[src/rtl/issue_sched_pkg.sv]
// Shared types and constants for the unified issue queue and its select logic.
package issue_sched_pkg;

    localparam int unsigned PTAG_W = 7;
    localparam int unsigned FU_W   = 3;

    localparam logic [FU_W-1:0] FU_ALU = 3'd0;
    localparam logic [FU_W-1:0] FU_MUL = 3'd1;
    localparam logic [FU_W-1:0] FU_DIV = 3'd2;
    localparam logic [FU_W-1:0] FU_BR  = 3'd3;
    localparam logic [FU_W-1:0] FU_LD  = 3'd4;
    localparam logic [FU_W-1:0] FU_ST  = 3'd5;
    localparam logic [FU_W-1:0] FU_FPU = 3'd6;
    localparam logic [FU_W-1:0] FU_CSR = 3'd7;

    typedef enum logic {
        ST_FREE = 1'b0,
        ST_WAIT = 1'b1
    } ent_st_t;

    // Tag/readiness part of an entry; rob slot and payload live in side arrays
    typedef struct packed {
        ent_st_t           st;
        logic              r1;
        logic              r2;
        logic [PTAG_W-1:0] rs1;
        logic [PTAG_W-1:0] rs2;
        logic [FU_W-1:0]   fu_sel;
    } iq_entry_t;

endpackage

[src/rtl/iq_age_select.sv]
// Oldest-eligible picker: smallest (rob_idx - rob_head) wins, lowest index on ties.
module iq_age_select #(
    parameter int unsigned N  = 8,
    parameter int unsigned RW = 5
) (
    input  logic [N-1:0]           elig_i,
    input  logic [N-1:0][RW-1:0]   rob_idx_i,
    input  logic [RW-1:0]          rob_head_i,
    output logic [N-1:0]           grant_o,
    output logic [$clog2(N)-1:0]   idx_o,
    output logic                   any_o
);
    localparam int unsigned IW = $clog2(N);

    logic          found;
    logic [RW-1:0] age;
    logic [RW-1:0] best;
    logic [IW-1:0] idx;

    always_comb begin
        found = 1'b0;
        age   = '0;
        best  = '0;
        idx   = '0;
        for (int i = 0; i < int'(N); i++) begin
            // modular subtraction keeps the ordering correct across the rob wrap
            age = rob_idx_i[i] - rob_head_i;
            if (elig_i[i] && (!found || age < best)) begin
                found = 1'b1;
                best  = age;
                idx   = IW'(i);
            end
        end
        idx_o   = idx;
        any_o   = found;
        grant_o = found ? (N'(1) << idx) : '0;
    end

endmodule

[src/rtl/issue_sched.sv]
// Unified issue queue: holds renamed micro-ops, wakes them on writeback tags,
// and issues the oldest ready one whose functional unit is free.
module issue_sched
    import issue_sched_pkg::*;
#(
    parameter int unsigned IQ_LEN    = 8,
    parameter int unsigned ROB_LEN   = 32,
    parameter int unsigned WK_PORTS  = 2,
    parameter int unsigned PAYLOAD_W = 96
) (
    input  logic                          clk,
    input  logic                          rst,
    input  logic                          flush,
    input  logic                          enq_valid,
    output logic                          enq_ready,
    input  logic [PTAG_W-1:0]             enq_rs1,
    input  logic [PTAG_W-1:0]             enq_rs2,
    input  logic                          enq_rs1_rdy,
    input  logic                          enq_rs2_rdy,
    input  logic [FU_W-1:0]               enq_fu_sel,
    input  logic [$clog2(ROB_LEN)-1:0]    enq_rob_idx,
    input  logic [PAYLOAD_W-1:0]          enq_payload,
    input  logic [WK_PORTS-1:0]           wk_valid,
    input  logic [WK_PORTS*PTAG_W-1:0]    wk_tag,
    input  logic [7:0]                    fu_busy,
    input  logic [$clog2(ROB_LEN)-1:0]    rob_head,
    output logic                          issue_valid,
    input  logic                          issue_ready,
    output logic [PTAG_W-1:0]             issue_rs1,
    output logic [PTAG_W-1:0]             issue_rs2,
    output logic [FU_W-1:0]               issue_fu_sel,
    output logic [$clog2(ROB_LEN)-1:0]    issue_rob_idx,
    output logic [PAYLOAD_W-1:0]          issue_payload,
    output logic [$clog2(IQ_LEN):0]       iq_count,
    output logic                          iq_empty
);
    localparam int unsigned RW = $clog2(ROB_LEN);
    localparam int unsigned IW = $clog2(IQ_LEN);
    localparam int unsigned CW = IW + 1;

    iq_entry_t              ent_q [IQ_LEN];
    iq_entry_t              ent_d [IQ_LEN];
    logic [RW-1:0]          rob_q [IQ_LEN];
    logic [PAYLOAD_W-1:0]   pay_q [IQ_LEN];
    logic [CW-1:0]          count_q, count_d;

    logic [IQ_LEN-1:0]          elig_c, grant_c;
    logic [IQ_LEN-1:0][RW-1:0]  rob_flat_c;
    logic [IW-1:0]              sel_c, free_idx_c;
    logic                       any_c, enq_fire_c, issue_fire_c;

    function automatic logic woken(input logic [WK_PORTS-1:0] v,
                                   input logic [WK_PORTS*PTAG_W-1:0] t,
                                   input logic [PTAG_W-1:0] tag);
        woken = 1'b0;
        for (int p = 0; p < int'(WK_PORTS); p++)
            if (v[p] && t[p*PTAG_W +: PTAG_W] == tag) woken = 1'b1;
    endfunction

    assign enq_ready    = count_q < CW'(IQ_LEN);
    assign enq_fire_c   = enq_valid && enq_ready && !flush && !rst;
    assign issue_valid  = any_c && !flush && !rst;
    assign issue_fire_c = issue_valid && issue_ready;

    // Lowest-index free slot
    always_comb begin
        free_idx_c = '0;
        for (int i = int'(IQ_LEN) - 1; i >= 0; i--)
            if (ent_q[i].st == ST_FREE) free_idx_c = IW'(i);
    end

    always_comb begin
        for (int i = 0; i < int'(IQ_LEN); i++) begin
            rob_flat_c[i] = rob_q[i];
            elig_c[i] = (ent_q[i].st == ST_WAIT) && ent_q[i].r1 && ent_q[i].r2
                        && !fu_busy[ent_q[i].fu_sel];
        end
    end

    iq_age_select #(.N(IQ_LEN), .RW(RW)) u_sel (
        .elig_i     (elig_c),
        .rob_idx_i  (rob_flat_c),
        .rob_head_i (rob_head),
        .grant_o    (grant_c),
        .idx_o      (sel_c),
        .any_o      (any_c)
    );

    // Per-entry FREE/WAIT transitions plus wakeup
    always_comb begin
        for (int i = 0; i < int'(IQ_LEN); i++) begin
            ent_d[i] = ent_q[i];
            if (ent_q[i].st == ST_WAIT) begin
                ent_d[i].r1 = ent_q[i].r1 | woken(wk_valid, wk_tag, ent_q[i].rs1);
                ent_d[i].r2 = ent_q[i].r2 | woken(wk_valid, wk_tag, ent_q[i].rs2);
                if (issue_fire_c && grant_c[i]) ent_d[i].st = ST_FREE;
            end else if (enq_fire_c && free_idx_c == IW'(i)) begin
                ent_d[i].st     = ST_WAIT;
                ent_d[i].rs1    = enq_rs1;
                ent_d[i].rs2    = enq_rs2;
                ent_d[i].fu_sel = enq_fu_sel;
                ent_d[i].r1     = enq_rs1_rdy || (enq_rs1 == '0) || woken(wk_valid, wk_tag, enq_rs1);
                ent_d[i].r2     = enq_rs2_rdy || (enq_rs2 == '0) || woken(wk_valid, wk_tag, enq_rs2);
            end
        end
        count_d = count_q + CW'(enq_fire_c) - CW'(issue_fire_c);
    end

    always_ff @(posedge clk) begin
        if (rst || flush) begin
            for (int i = 0; i < int'(IQ_LEN); i++) ent_q[i] <= '0;
            count_q <= '0;
        end else begin
            ent_q   <= ent_d;
            count_q <= count_d;
        end
    end

    // Opaque data needs no reset: it is only visible through a valid entry
    always_ff @(posedge clk) begin
        if (enq_fire_c) begin
            rob_q[free_idx_c] <= enq_rob_idx;
            pay_q[free_idx_c] <= enq_payload;
        end
    end

    assign issue_rs1     = issue_valid ? ent_q[sel_c].rs1    : '0;
    assign issue_rs2     = issue_valid ? ent_q[sel_c].rs2    : '0;
    assign issue_fu_sel  = issue_valid ? ent_q[sel_c].fu_sel : '0;
    assign issue_rob_idx = issue_valid ? rob_q[sel_c]        : '0;
    assign issue_payload = issue_valid ? pay_q[sel_c]        : '0;
    assign iq_count      = count_q;
    assign iq_empty      = (count_q == '0);

endmodule

[config.mk]
export PLATFORM = ihp-sg13g2
export DESIGN_NAME = issue_sched
export DESIGN_NICKNAME = d
export VERILOG_FILES = /design/src/rtl/issue_sched_pkg.sv /design/src/rtl/iq_age_select.sv /design/src/rtl/issue_sched.sv
export SDC_FILE = /design/constraint.sdc
export NUM_CORES = 2
export LEC_CHECK = 0
export ABC_AREA = 1
export BUFFER_PORTS_ARGS = -buffer_cell sg13g2_buf_2
export CORE_ASPECT_RATIO = 0.7
export CORE_UTILIZATION = 45
export CTS_CLUSTER_SIZE = 8
export DETAILED_ROUTE_END_ITERATION = 16
export PLACE_DENSITY = 0.66
export RECOVER_POWER = 25
export SYNTH_ARGS = -nofsm -noshare
export SYNTH_HDL_FRONTEND = slang
export SYNTH_HIERARCHICAL = 1
export SYNTH_SLANG_ARGS = --single-unit
[constraint.sdc]
create_clock -name clk -period 6.45 [get_ports clk]
set_input_delay 0.645 -clock clk [delete_from_list [all_inputs] [get_ports clk]]
set_output_delay 0.645 -clock clk [all_outputs]
set_load 0.02 [all_outputs]
[ihp-sg13g2_excerpts/config.mk]
# Excerpt of ihp-sg13g2/config.mk
# The design's config.mk overrides what is set with ?=.
export DONT_USE_CELLS += \
sg13g2_lgcp_1 \
sg13g2_sighold \
sg13g2_slgcp_1 \
sg13g2_dfrbp_2
export IO_PLACER_V ?= Metal2
export IO_PLACER_H ?= Metal3
export MIN_ROUTING_LAYER    ?= Metal2
export MAX_ROUTING_LAYER    ?= Metal5
[ihp-sg13g2_excerpts/tech.lef]
# Excerpt of ihp-sg13g2/lef/sg13g2_tech.lef
LAYER Metal1
  TYPE ROUTING ;
  DIRECTION HORIZONTAL ;
  PITCH 0.42 ;
  WIDTH 0.16 ;
END Metal1
LAYER Metal2
  TYPE ROUTING ;
  DIRECTION VERTICAL ;
  PITCH 0.48 ;
  WIDTH 0.20 ;
END Metal2
LAYER Metal3
  TYPE ROUTING ;
  DIRECTION HORIZONTAL ;
  PITCH 0.42 ;
  WIDTH 0.20 ;
END Metal3
LAYER Metal4
  TYPE ROUTING ;
  DIRECTION VERTICAL ;
  PITCH 0.48 ;
  WIDTH 0.20 ;
END Metal4
LAYER Metal5
  TYPE ROUTING ;
  DIRECTION HORIZONTAL ;
  PITCH 0.42 ;
  WIDTH 0.20 ;
END Metal5
# Excerpt of ihp-sg13g2/lef/sg13g2_stdcell.lef
SITE CoreSite
  CLASS CORE ;
  SIZE 0.48 BY 3.78 ;
END CoreSite
[ihp-sg13g2_excerpts/setRC.tcl]
# Excerpt of ihp-sg13g2/setRC.tcl
# kohm/um and pF/um, for estimates until the routed wires are extracted.
set_layer_rc -layer Metal2 -resistance 2.53519E-03 -capacitance 1.69121E-04
set_layer_rc -layer Metal3 -resistance 1.54329E-03 -capacitance 1.82832E-04
set_layer_rc -layer Metal4 -resistance 6.31424E-04 -capacitance 1.66454E-04
set_layer_rc -layer Metal5 -resistance 6.84051E-04 -capacitance 8.57431E-05
set_wire_rc -signal -resistance 2.07259E-03 -capacitance 1.73072E-04
set_wire_rc -clock -resistance 2.48603E-03 -capacitance 1.44812E-04
[ihp-sg13g2_excerpts/cells.lib]
/* Excerpt of the cell library that the flow read, with its values unchanged. It holds, for a
   selection of cell families, the type with the most instances after synthesis. It also covers part
   of the worst setup path after layout. Delay tables are given for some arcs of that path.
   Everything else is left out. */
/* ihp-sg13g2/lib/sg13g2_stdcell_typ_1p20V_25C.lib */
library (sg13g2_stdcell_typ_1p20V_25C) {
  delay_model : table_lookup;
  capacitive_load_unit (1,pf);
  leakage_power_unit : "1pW";
  time_unit : "1ns";
  voltage_unit : "1V";
  input_threshold_pct_fall : 50;
  input_threshold_pct_rise : 50;
  nom_temperature : 25;
  nom_voltage : 1.2;
  output_threshold_pct_fall : 50;
  output_threshold_pct_rise : 50;
  slew_lower_threshold_pct_fall : 20;
  slew_lower_threshold_pct_rise : 20;
  slew_upper_threshold_pct_fall : 80;
  slew_upper_threshold_pct_rise : 80;
  operating_conditions (sg13g2_stdcell_typ_1p20V_25C) {
    process : 1;
    temperature : 25;
    voltage : 1.2;
  }
  lu_table_template (TIMING_DELAY_7x7ds1) {
    variable_1 : input_net_transition;
    variable_2 : total_output_net_capacitance;
  }
  cell (sg13g2_a21oi_1) {
    area : 9.072;
    cell_leakage_power : 114.477;
    pin (Y) {
      direction : "output";
      function : "!((A1*A2)+B1)";
    }
    pin (A1) {
      direction : "input";
      capacitance : 0.00301392;
    }
    pin (A2) {
      direction : "input";
      capacitance : 0.00304949;
    }
    pin (B1) {
      direction : "input";
      capacitance : 0.00287829;
    }
  }
  cell (sg13g2_a21oi_2) {
    area : 14.5152;
    pin (Y) {
      direction : "output";
      function : "!((A1*A2)+B1)";
      timing () {
        related_pin : "A2";
        timing_sense : negative_unate;
        timing_type : combinational;
        cell_fall (TIMING_DELAY_7x7ds1) {
          index_1 ("0.0186, 0.0966, 0.174, 0.3294, 0.6408, 1.263, 2.5074");
          index_2 ("0.001, 0.0468, 0.078, 0.1296, 0.216, 0.36, 0.6");
          values ( \
            "0.0407251, 0.137925, 0.202065, 0.307787, 0.48467, 0.778815, 1.269", \
            "0.0687005, 0.175312, 0.239961, 0.345859, 0.522582, 0.817359, 1.30722", \
            "0.0866366, 0.20758, 0.274904, 0.381935, 0.558917, 0.853367, 1.34405", \
            "0.11129, 0.26087, 0.336004, 0.449969, 0.630277, 0.925324, 1.41572", \
            "0.144108, 0.344108, 0.436008, 0.566609, 0.763178, 1.06845, 1.56157", \
            "0.187736, 0.467709, 0.587161, 0.751876, 0.984449, 1.32542, 1.84446", \
            "0.247789, 0.635837, 0.80511, 1.02643, 1.32488, 1.7403, 2.3329" \
          );
        }
      }
    }
    pin (A1) {
      direction : "input";
      capacitance : 0.00581304;
    }
    pin (A2) {
      direction : "input";
      capacitance : 0.00608028;
    }
    pin (B1) {
      direction : "input";
      capacitance : 0.00564011;
    }
  }
  cell (sg13g2_dfrbpq_1) {
    area : 48.9888;
    cell_leakage_power : 510.516;
    pin (Q) {
      direction : "output";
      function : "IQ";
    }
    pin (CLK) {
      direction : "input";
      capacitance : 0.00276968;
    }
    pin (D) {
      direction : "input";
      capacitance : 0.00141962;
    }
    pin (RESET_B) {
      direction : "input";
      capacitance : 0.00508666;
    }
    ff (IQ,IQN) {
      clear : "RESET_B'";
      clocked_on : "CLK";
      next_state : "D";
    }
  }
  cell (sg13g2_inv_1) {
    area : 5.4432;
    cell_leakage_power : 63.0032;
    pin (Y) {
      direction : "output";
      function : "!(A)";
      timing () {
        related_pin : "A";
        timing_sense : negative_unate;
        timing_type : combinational;
        cell_rise (TIMING_DELAY_7x7ds1) {
          index_1 ("0.0186, 0.0966, 0.174, 0.3294, 0.6408, 1.263, 2.5074");
          index_2 ("0.001, 0.0234, 0.039, 0.0648, 0.108, 0.18, 0.3");
          values ( \
            "0.0205647, 0.0848969, 0.128137, 0.199515, 0.318905, 0.518173, 0.849492", \
            "0.0398334, 0.127379, 0.172342, 0.243951, 0.363448, 0.563548, 0.894211", \
            "0.0494593, 0.16103, 0.211237, 0.285953, 0.405855, 0.604919, 0.93662", \
            "0.06145, 0.213087, 0.276414, 0.363301, 0.491278, 0.693125, 1.02497", \
            "0.0755205, 0.288689, 0.374069, 0.487653, 0.64212, 0.86334, 1.20383", \
            "0.0904964, 0.386189, 0.508826, 0.663145, 0.869187, 1.1435, 1.52963", \
            "0.103076, 0.507299, 0.680755, 0.904929, 1.19043, 1.56201, 2.05537" \
          );
        }
      }
    }
    pin (A) {
      direction : "input";
      capacitance : 0.00286745;
    }
  }
  cell (sg13g2_nand2_1) {
    area : 7.2576;
    cell_leakage_power : 81.2456;
    pin (Y) {
      direction : "output";
      function : "!(A*B)";
    }
    pin (A) {
      direction : "input";
      capacitance : 0.00288593;
    }
    pin (B) {
      direction : "input";
      capacitance : 0.00297812;
    }
  }
  cell (sg13g2_nor3_2) {
    area : 16.3296;
    pin (Y) {
      direction : "output";
      function : "!(A+B+C)";
      timing () {
        related_pin : "B";
        timing_sense : negative_unate;
        timing_type : combinational;
        cell_rise (TIMING_DELAY_7x7ds1) {
          index_1 ("0.0186, 0.0966, 0.174, 0.3294, 0.6408, 1.263, 2.5074");
          index_2 ("0.001, 0.0468, 0.078, 0.1296, 0.216, 0.36, 0.6");
          values ( \
            "0.0646975, 0.269395, 0.406645, 0.633352, 1.01275, 1.64505, 2.69874", \
            "0.0892436, 0.298488, 0.43628, 0.663492, 1.04352, 1.67575, 2.72967", \
            "0.103805, 0.324675, 0.46273, 0.689967, 1.07028, 1.70316, 2.75697", \
            "0.121817, 0.374676, 0.516109, 0.744561, 1.12484, 1.75806, 2.81241", \
            "0.144463, 0.459076, 0.61494, 0.853322, 1.23753, 1.87139, 2.92623", \
            "0.178861, 0.584793, 0.771326, 1.04058, 1.44919, 2.09473, 3.1501", \
            "0.233236, 0.762208, 1.00207, 1.33103, 1.8054, 2.50736, 3.5984" \
          );
        }
      }
    }
    pin (A) {
      direction : "input";
      capacitance : 0.00575969;
    }
    pin (B) {
      direction : "input";
      capacitance : 0.0057518;
    }
    pin (C) {
      direction : "input";
      capacitance : 0.00557185;
    }
  }
  cell (sg13g2_o21ai_1) {
    area : 9.072;
    cell_leakage_power : 126.64;
    pin (Y) {
      direction : "output";
      function : "!((A1+A2)*B1)";
    }
    pin (A1) {
      direction : "input";
      capacitance : 0.00337155;
    }
    pin (A2) {
      direction : "input";
      capacitance : 0.0033406;
    }
    pin (B1) {
      direction : "input";
      capacitance : 0.00320963;
    }
  }
}
**After elaboration in Yosys (flattened, before gate mapping)**

Memory sizes are Yosys's and may differ from the RTL's.
Index checks and enable logic that the tools add are counted.

- Flip-flop bits (word level): 164
- Bits in latches: 0
- Bits in writable memories: 808
- Bits in read-only memories: 0
- Input port bits: 154
- Logic and storage cells: 464
- Memories kept: 2

Memories:

| name | depth | width | read ports | clocked after Yosys merged registers in | wr ports | line | source |
|---|---|---|---|---|---|---|---|
| pay_q | 8 | 96 | 1 | 0 | 1 | issue_sched.sv:44 | `logic [PAYLOAD_W-1:0] pay_q [IQ_LEN];` |
| rob_q | 8 | 5 | 9 | 0 | 1 | issue_sched.sv:43 | `logic [RW-1:0] rob_q [IQ_LEN];` |

- Add/subtract/negate cells: 10
- $mul: 0
- Divide/modulo/power cells: 0
- $lt $le $gt $ge: 17
- Equality and inequality tests: 43
- Shifts and indexed selects: 1
- Multiplexer cells: 165
- Bitwise operators: 25
- Reductions and logical operators: 152

Operators with widths:

| kind | number |
|---|---|
| $eq A7 B7 Y1 | 36 |
| $mux W20 | 8 |
| $mux W1 | 111 |
| $mux W96 | 1 |
| $logic_and A1 B1 Y1 | 89 |
| $mux W3 | 21 |
| $bmux W20 S3 | 1 |
| $mux W5 | 8 |
| $sub A5 B5 Y5 | 8 |
| $lt A5 B5 Y1 | 7 |
| $mux W17 | 2 |
| $lt A3 B4 Y1 const B | 8 |
| $logic_or A1 B1 Y1 | 26 |
| $bmux W1 S3 | 8 |
| $logic_not A1 Y1 | 17 |
| $or A1 B1 Y1 | 16 |
| $reduce_and A2 Y1 | 8 |
| $reduce_bool A2 Y1 | 8 |
| $logic_not A7 Y1 | 2 |
| $mux W7 | 2 |
| $eq A3 B3 Y1 const B | 4 |
| $mux W8 | 1 |
| $not A1 Y1 | 8 |
| $shl A1 B3 Y8 const A | 1 |
| 10 further kinds | 12 |

**Depth between registers and ports, before layout**

- Depth after elaboration: 39
- Gate-level depth with buffers: 77

**Hierarchy**

Netlist, hierarchy kept.

Modules (own cells, without submodules):

| module | instances | cells an instance | area an instance (µm²) |
|---|---|---|---|
| issue_sched | 1 | 6166 | 94320.6 |
| iq_age_select | 1 | 477 | 4463.4 |

**Least setup slack after synthesis**

No wires, ideal clock.

- Path kind: in2out
- From: in fu_busy[6]
- To: out issue_payload[10]
- Data arrival time: 5.681 ns
- Data required time: 5.805 ns
- Slack: 0.124 ns
- Stages: 65
- Cells stage by stage: buf_1 -> inv_1 -> a21oi_1 -> o21ai_1 -> a21oi_1 -> nor3_1 -> inv_1 -> a21oi_1 -> nand2_1 -> nor2_1 -> a21oi_1 -> nand2_1 -> nand3_1 -> nand2_2 -> nand2_2 -> nand2_2 -> nand2_2 -> nand2b_1 -> [29 not listed] -> nand2_2 -> nand2_2 -> buf_8 -> o21ai_1 -> nor2_1 -> a21oi_1 -> nand2_1 -> nand2_1 -> nand2_2 -> nand3_1 -> buf_4 -> buf_2 -> buf_2 -> buf_2 -> buf_1 -> mux2_1 -> a22oi_1 -> a21oi_1

- Elaborated cells between the ends (all ways): 86
- Classes of those cells: 7 x order compare; 39 x mux; 39 x reduce/logical; 1 x memory

RTL lines:

| item | line | source |
|---|---|---|
| start: declaration | issue_sched.sv:25 | `input logic [7:0] fu_busy,` |
| $bmux W1 S3 * | issue_sched.sv:76 | `&& !fu_busy[ent_q[i].fu_sel];` |
| $mux W1 (not written as such) * | issue_sched.sv:76 |  |
| $logic_not A1 Y1 * | issue_sched.sv:76 |  |
| $logic_and A1 B1 Y1 * | issue_sched.sv:76 |  |
| via elig_c[0] | issue_sched.sv:47 | `logic [IQ_LEN-1:0] elig_c, grant_c;` |
| $mux W5 / $mux W1 (equally long branches) | iq_age_select.sv:28 | `if (elig_i[i] && (!found \|\| age < best)) begin` |
| $lt A5 B5 Y1 / $logic_not A1 Y1 (equally long branches) | iq_age_select.sv:28 |  |
| $logic_or A1 B1 Y1 | iq_age_select.sv:28 |  |
| [21 not listed] | n/a |  |
| $mux W5 / $mux W1 (equally long branches) | iq_age_select.sv:28 |  |
| $lt A5 B5 Y1 / $logic_not A1 Y1 (equally long branches) | iq_age_select.sv:28 |  |
| $logic_or A1 B1 Y1 | iq_age_select.sv:28 |  |
| $logic_and A1 B1 Y1 | iq_age_select.sv:28 |  |
| $mux W3 * | iq_age_select.sv:28 |  |
| via sel_c[2] | issue_sched.sv:49 | `logic [IW-1:0] sel_c, free_idx_c;` |
| $mem_v2 Z8 W96 * | n/a |  |
| $mux W96 * | issue_sched.sv:131 | `assign issue_payload = issue_valid ? pay_q[sel_c] : '0;` |
| end: declaration | issue_sched.sv:33 | `output logic [PAYLOAD_W-1:0] issue_payload,` |

Mark *: on every way through the listed nets, which the timed path passes. The rest lies on a longest branch. The select of a mux whose other input is x is not followed.

**Worst setup path in the final report**

- From: in fu_busy[2]
- To: out issue_rs2[6]

- Longest elaborated chain between the ends: 38
- Elaborated cells between the ends (all ways): 89
- Classes of those cells: 7 x order compare; 42 x mux; 1 x bitwise; 39 x reduce/logical

Ends and longest elaborated chain:

| item | line | source |
|---|---|---|
| $bmux W1 S3 * | issue_sched.sv:76 |  |
| $mux W1 (not written as such) * | issue_sched.sv:76 |  |
| $logic_not A1 Y1 * | issue_sched.sv:76 |  |
| $logic_and A1 B1 Y1 * | issue_sched.sv:76 |  |
| via elig_c[0] | issue_sched.sv:47 |  |
| $mux W5 / $mux W1 (equally long branches) | iq_age_select.sv:28 |  |
| $lt A5 B5 Y1 / $logic_not A1 Y1 (equally long branches) | iq_age_select.sv:28 |  |
| $logic_or A1 B1 Y1 | iq_age_select.sv:28 |  |
| [23 not listed] | n/a |  |
| $logic_or A1 B1 Y1 | iq_age_select.sv:28 |  |
| $logic_and A1 B1 Y1 | iq_age_select.sv:28 |  |
| $mux W3 * | iq_age_select.sv:28 |  |
| via sel_c[2] | issue_sched.sv:49 |  |
| $not A3 Y4 (not written as such) * | issue_sched.sv:128 | `assign issue_rs2 = issue_valid ? ent_q[sel_c].rs2 : '0;` |
| $bmux W20 S3 * | issue_sched.sv:128 |  |
| $mux W17 * (2 in a row) | n/a |  |
| $mux W7 * | issue_sched.sv:128 |  |
| end: declaration | issue_sched.sv:30 | `output logic [PTAG_W-1:0] issue_rs2,` |

Marked as above.

**The excerpt's cells in the synthesized netlist**

Instances and area:

| cell | number | area of all instances (µm²) |
|---|---|---|
| o21ai_1 | 1427 | 12945.7 |
| nand2_1 | 1282 | 9304.2 |
| dfrbpq_1 | 972 | 47617.1 |
| a21oi_1 | 637 | 5778.9 |
| inv_1 | 536 | 2917.6 |
| a21oi_2 | 8 | 116.1 |
| nor3_2 | 1 | 16.3 |
| other types (30) | 1780 | 20088.0 |
| all cells | 6643 | 98784.0 |

**Cell delays on the worst setup path of the routed design**

With extracted wires. A load is pins plus wire; the timer also models wire resistance, so a delay can differ from the table's value at that load.

- Path kind: in2out
- Arrival at the input port: 0.6450 ns

Arcs:

| cell | timing arc | edge in and out | input wire delay (ns) | input transition (ns) | load (pF) | cell delay (ns) |
|---|---|---|---|---|---|---|
| buf_2 | A to X | fall to fall | 0.0000 | 0.0001 | 0.0058 | 0.0589 |
| inv_1 | A to Y | fall to rise | 0.0000 | 0.0217 | 0.0120 | 0.0533 |
| a21oi_2 | A2 to Y | rise to fall | 0.0001 | 0.0551 | 0.0057 | 0.0643 |
| o21ai_1 | B1 to Y | fall to rise | 0.0001 | 0.0397 | 0.0044 | 0.0452 |
| a21oi_1 | A1 to Y | rise to fall | 0.0000 | 0.0798 | 0.0077 | 0.0938 |
| nor3_2 | B to Y | fall to rise | 0.0001 | 0.0706 | 0.0116 | 0.1289 |
| buf_8 | A to X | rise to rise | 0.0002 | 0.1133 | 0.0362 | 0.1126 |
| nand3_1 | A to Y | rise to fall | 0.0017 | 0.0345 | 0.0062 | 0.0816 |
| or2_1 | B to X | fall to fall | 0.0000 | 0.0839 | 0.0062 | 0.1280 |
| nand2_2 | A to Y | fall to rise | 0.0000 | 0.0370 | 0.0068 | 0.0338 |
| a21oi_2 | A2 to Y | rise to fall | 0.0001 | 0.0297 | 0.0062 | 0.0558 |
| nand2_2 | A to Y | fall to rise | 0.0000 | 0.0442 | 0.0042 | 0.0318 |
| [47 not listed] | n/a | n/a | n/a | n/a | n/a | n/a |
| nand3_1 | B to Y | rise to fall | 0.0001 | 0.0612 | 0.0095 | 0.1207 |
| buf_8 | A to X | fall to fall | 0.0001 | 0.1076 | 0.0594 | 0.1243 |
| buf_16 | A to X | fall to fall | 0.0004 | 0.0388 | 0.0345 | 0.0785 |
| buf_16 | A to X | fall to fall | 0.0012 | 0.0229 | 0.1327 | 0.0846 |
| buf_4 | A to X | fall to fall | 0.0064 | 0.0425 | 0.0206 | 0.0875 |
| buf_16 | A to X | fall to fall | 0.0003 | 0.0304 | 0.0141 | 0.0710 |
| buf_4 | A to X | fall to fall | 0.0000 | 0.0191 | 0.0367 | 0.0872 |
| a21oi_2 | A2 to Y | fall to rise | 0.0005 | 0.0413 | 0.0097 | 0.0849 |
| a22oi_1 | A2 to Y | rise to fall | 0.0002 | 0.0838 | 0.0075 | 0.1027 |
| a221oi_1 | B2 to Y | fall to rise | 0.0001 | 0.0882 | 0.0132 | 0.2426 |
| buf_2 | A to X | rise to rise | 0.0003 | 0.2249 | 0.0206 | 0.1606 |
| buf_8 | A to X | rise to rise | 0.0006 | 0.0579 | 0.0236 | 0.0837 |

- Data arrival time: 6.4618 ns
- Data required time: 5.8050 ns
- Slack: -0.6568 ns

==> impl_metrics.json <==
{
  "path_clk_slew_ps": 20,
  "synth_seq_cells": 972,
  "max_freq_mhz": 141,
  "io_pins": 279,
  "cts.sinks": 972,
  "grt_util_all_layers": 0.114,
  "crit_slowest_cell": "a221oi_1",
  "antenna_found_initial": 0,
  "cp-start-kind": "input pin",
  "ys_seq_area_frac": 0.482,
  "maxCapViolCount": 0,
  "synthCells": 6643,
  "routed-via-count": 49855,
  "min_from": "pay_q[3][5]$_DFFE_PP_",
  "synth_ff_type": "dfrbpq_1",
  "crit_arrival_ps": 6460,
  "grt_max_degree": 17,
  "cpMostUsedCell": "nand2_2",
  "hold_buffers": 0,
  "fin_ws_ps": -657,
  "finalHoldViolCount": 0,
  "area_delta_synth_final_pct": 26.7,
  "final_common_cell": "o21ai_1",
  "min_path_type": "reg2reg",
  "die_h_um": 427,
  "power.leakage_nw": 6630,
  "slew_violations": 0,
  "cp_slowest_stage_delay_ps": 240,
  "io_buffers": 278,
  "setup_tns_ps": -60310,
  "whs_ps": 285,
  "drt-total-wl_um": 234000,
  "drc": 0,
  "insertion_delay_ps": 430,
  "drt_first_pass_iters": 5,
  "rsz0062_at_grt": "true",
  "worst_pin_slew_ps": 942,
  "wl_per_cell_um": 27.4,
  "cts_buffer_depth": 4,
  "layout-drive-gt1-share": 0.136,
  "finClkSkew_ps": 28.4,
  "start_util": 0.453,
  "relSlewSlack": 0.624,
  "synth_area_sq_um": 98800,
  "cts-htree-levels": 5,
  "n_tap_cell": 0,
  "path_max_fanout": 8,
  "violations": "max-fanout violations, negative setup slack",
  "cp.required_ps": 5800,
  "period_share": 1.10,
  "ir_worst_vdd_mv": 4.95,
  "dp_slack_ps": -859,
  "antenna_left": 0,
  "n_fill_cell": 11779,
  "antenna_cells": 0,
  "post_drt_via_cell_ratio": 5.84,
  "rows": 103,
  "core_area_sq_um": 218000,
  "synth_area_per_cell_sq_um": 14.9,
  "die_w_um": 595,
  "dr.first_iter.drc_count": 2673,
  "grt_pass1_vias": 49553,
  "fin_crit_ps": 7110,
  "hpwl_um": 178000,
  "critical_path_class": "in2out",
  "r2r_start": "ent_q[140]$_SDFFE_PP0P_",
  "report.final.setup_viol": 119,
  "cts_tree": "done",
  "status": "complete, but fails checks",
  "crit_path_end_kind": "primary output",
  "power_density_nw_per_um2": 121,
  "grt_pass1_wl_um": 349000,
  "clock-root-buffer": "buf_16",
  "drv_fanout": 1,
  "final_cell_mix": "1427 x o21ai_1, 1258 x nand2_1, 972 x tiehi, 971 x dfrbpq_1, 667 x buf_1",
  "numCtsBuffers": 171,
  "finalPower_mw": 15.1,
  "gp_congestion": 0.530,
  "critPathLaunch": "fu_busy[2]",
  "synth_cell_types": 37,
  "final_net_count": 8679,
  "ys.warnings.count": 4,
  "overflow": 0,
  "die-area_sq_um": 254000
}
registers in the layout (all words and copies together), names as in the netlist:
| name | flops |
|---|---|
| rob_q | 40 |
| ent_q | 160 |
| pay_q | 768 |
| iq_count | 4 |
logic make-up after synthesis:
logic type,synth area share
AND/OR/NAND/NOR,0.161
flip-flops,0.482
AO/OA/AOI/OAI,0.212
buffers and inverters,0.107
multiplexers,0.0186
XOR/XNOR,0.0194
other,0.0000735
per-layer routing:
metal,vias up,wire length (um),global-route usage
Metal1,25592,-,-
Metal2,22748,111000,0.250
Metal3,1461,112000,0.204
Metal4,54,10200,0.00490
Metal5,-,586,0.000532
cells in the mapped netlist, types with 6 or more instances:
| library cell | instances | area, sq um |
|---|---|---|
| nor2_1 | 302 | 2190 |
| nand3_1 | 154 | 1400 |
| nor2b_1 | 32 | 290 |
| and2_1 | 6 | 54.4 |
| nand4_1 | 20 | 218 |
| inv_4 | 6 | 65.3 |
| nand2b_1 | 130 | 1180 |
| a21oi_1 | 637 | 5780 |
| buf_2 | 102 | 925 |
| inv_2 | 12 | 87.1 |
| buf_1 | 220 | 1600 |
| nor2_2 | 7 | 76.2 |
| xnor2_1 | 109 | 1580 |
| xor2_1 | 23 | 334 |
| a22oi_1 | 171 | 1860 |
| a221oi_1 | 17 | 247 |
| buf_4 | 128 | 1860 |
| nand2_2 | 65 | 708 |
| inv_1 | 536 | 2920 |
| buf_8 | 125 | 2950 |
| o21ai_1 | 1427 | 12900 |
| a21oi_2 | 8 | 116 |
| nor3_1 | 22 | 200 |
| nand2_1 | 1282 | 9300 |
| mux2_1 | 101 | 1830 |
| dfrbpq_1 | 972 | 47600 |
worst max-delay path: cells and delay by family:
kind / cells / cell delay [ps]
AOI/OAI and AO/OA: 14 / 1400
buffers and inverters: 19 / 1680
and+or+nand+nor: 38 / 2710
report_power, final:
group	internal, mW	switching (mW)	total [mW]
logic	0.225	0.434	0.659
registers	8.39	0.0624	8.45
clock network	3.99	1.98	5.98
area by class of cell:
type / count / area, sq um / area share
Sequential cell: 972 / 47600 / 0.380
Multi-Input combinational cell: 4537 / 41700 / 0.333
Timing Repair Buffer: 1316 / 17600 / 0.141
Clock buffer: 177 / 8030 / 0.0641
Tie cell: 972 / 7050 / 0.0563
Inverter: 555 / 3120 / 0.0249
Clock inverter: 1 / 10.9 / 0.0000870
stage by stage:
stage                      util  instance area [sq um]  std cells
after detailed placement  0.507                 111000       8257
after CTS                 0.559                 122000       8467
final                     0.575                 125000       8530
after global placement    0.507                 110000       8249
after global routing      0.575                 125000       8530
after floorplan               -                 106000       7614
final timing paths:
check	to	slack, ps	depth (start not counted)
setup reg to reg	iq_count[3]$_SDFF_PP0_	310	72
setup / recovery	issue_rs2[6]	-660	71
hold reg to reg	pay_q[3][5]$_DFFE_PP_	280	2
hold / removal	pay_q[3][5]$_DFFE_PP_	280	2
what timing repair did:
item | CTS | global route
pin swaps | 127 | 166
gates cloned | 0 | 0
resized for setup | 377 | 289
setup endpoints to repair | 119 | 127
setup buffers | 34 | 68
No activity file was read; power rests on OpenSTA's default activity.
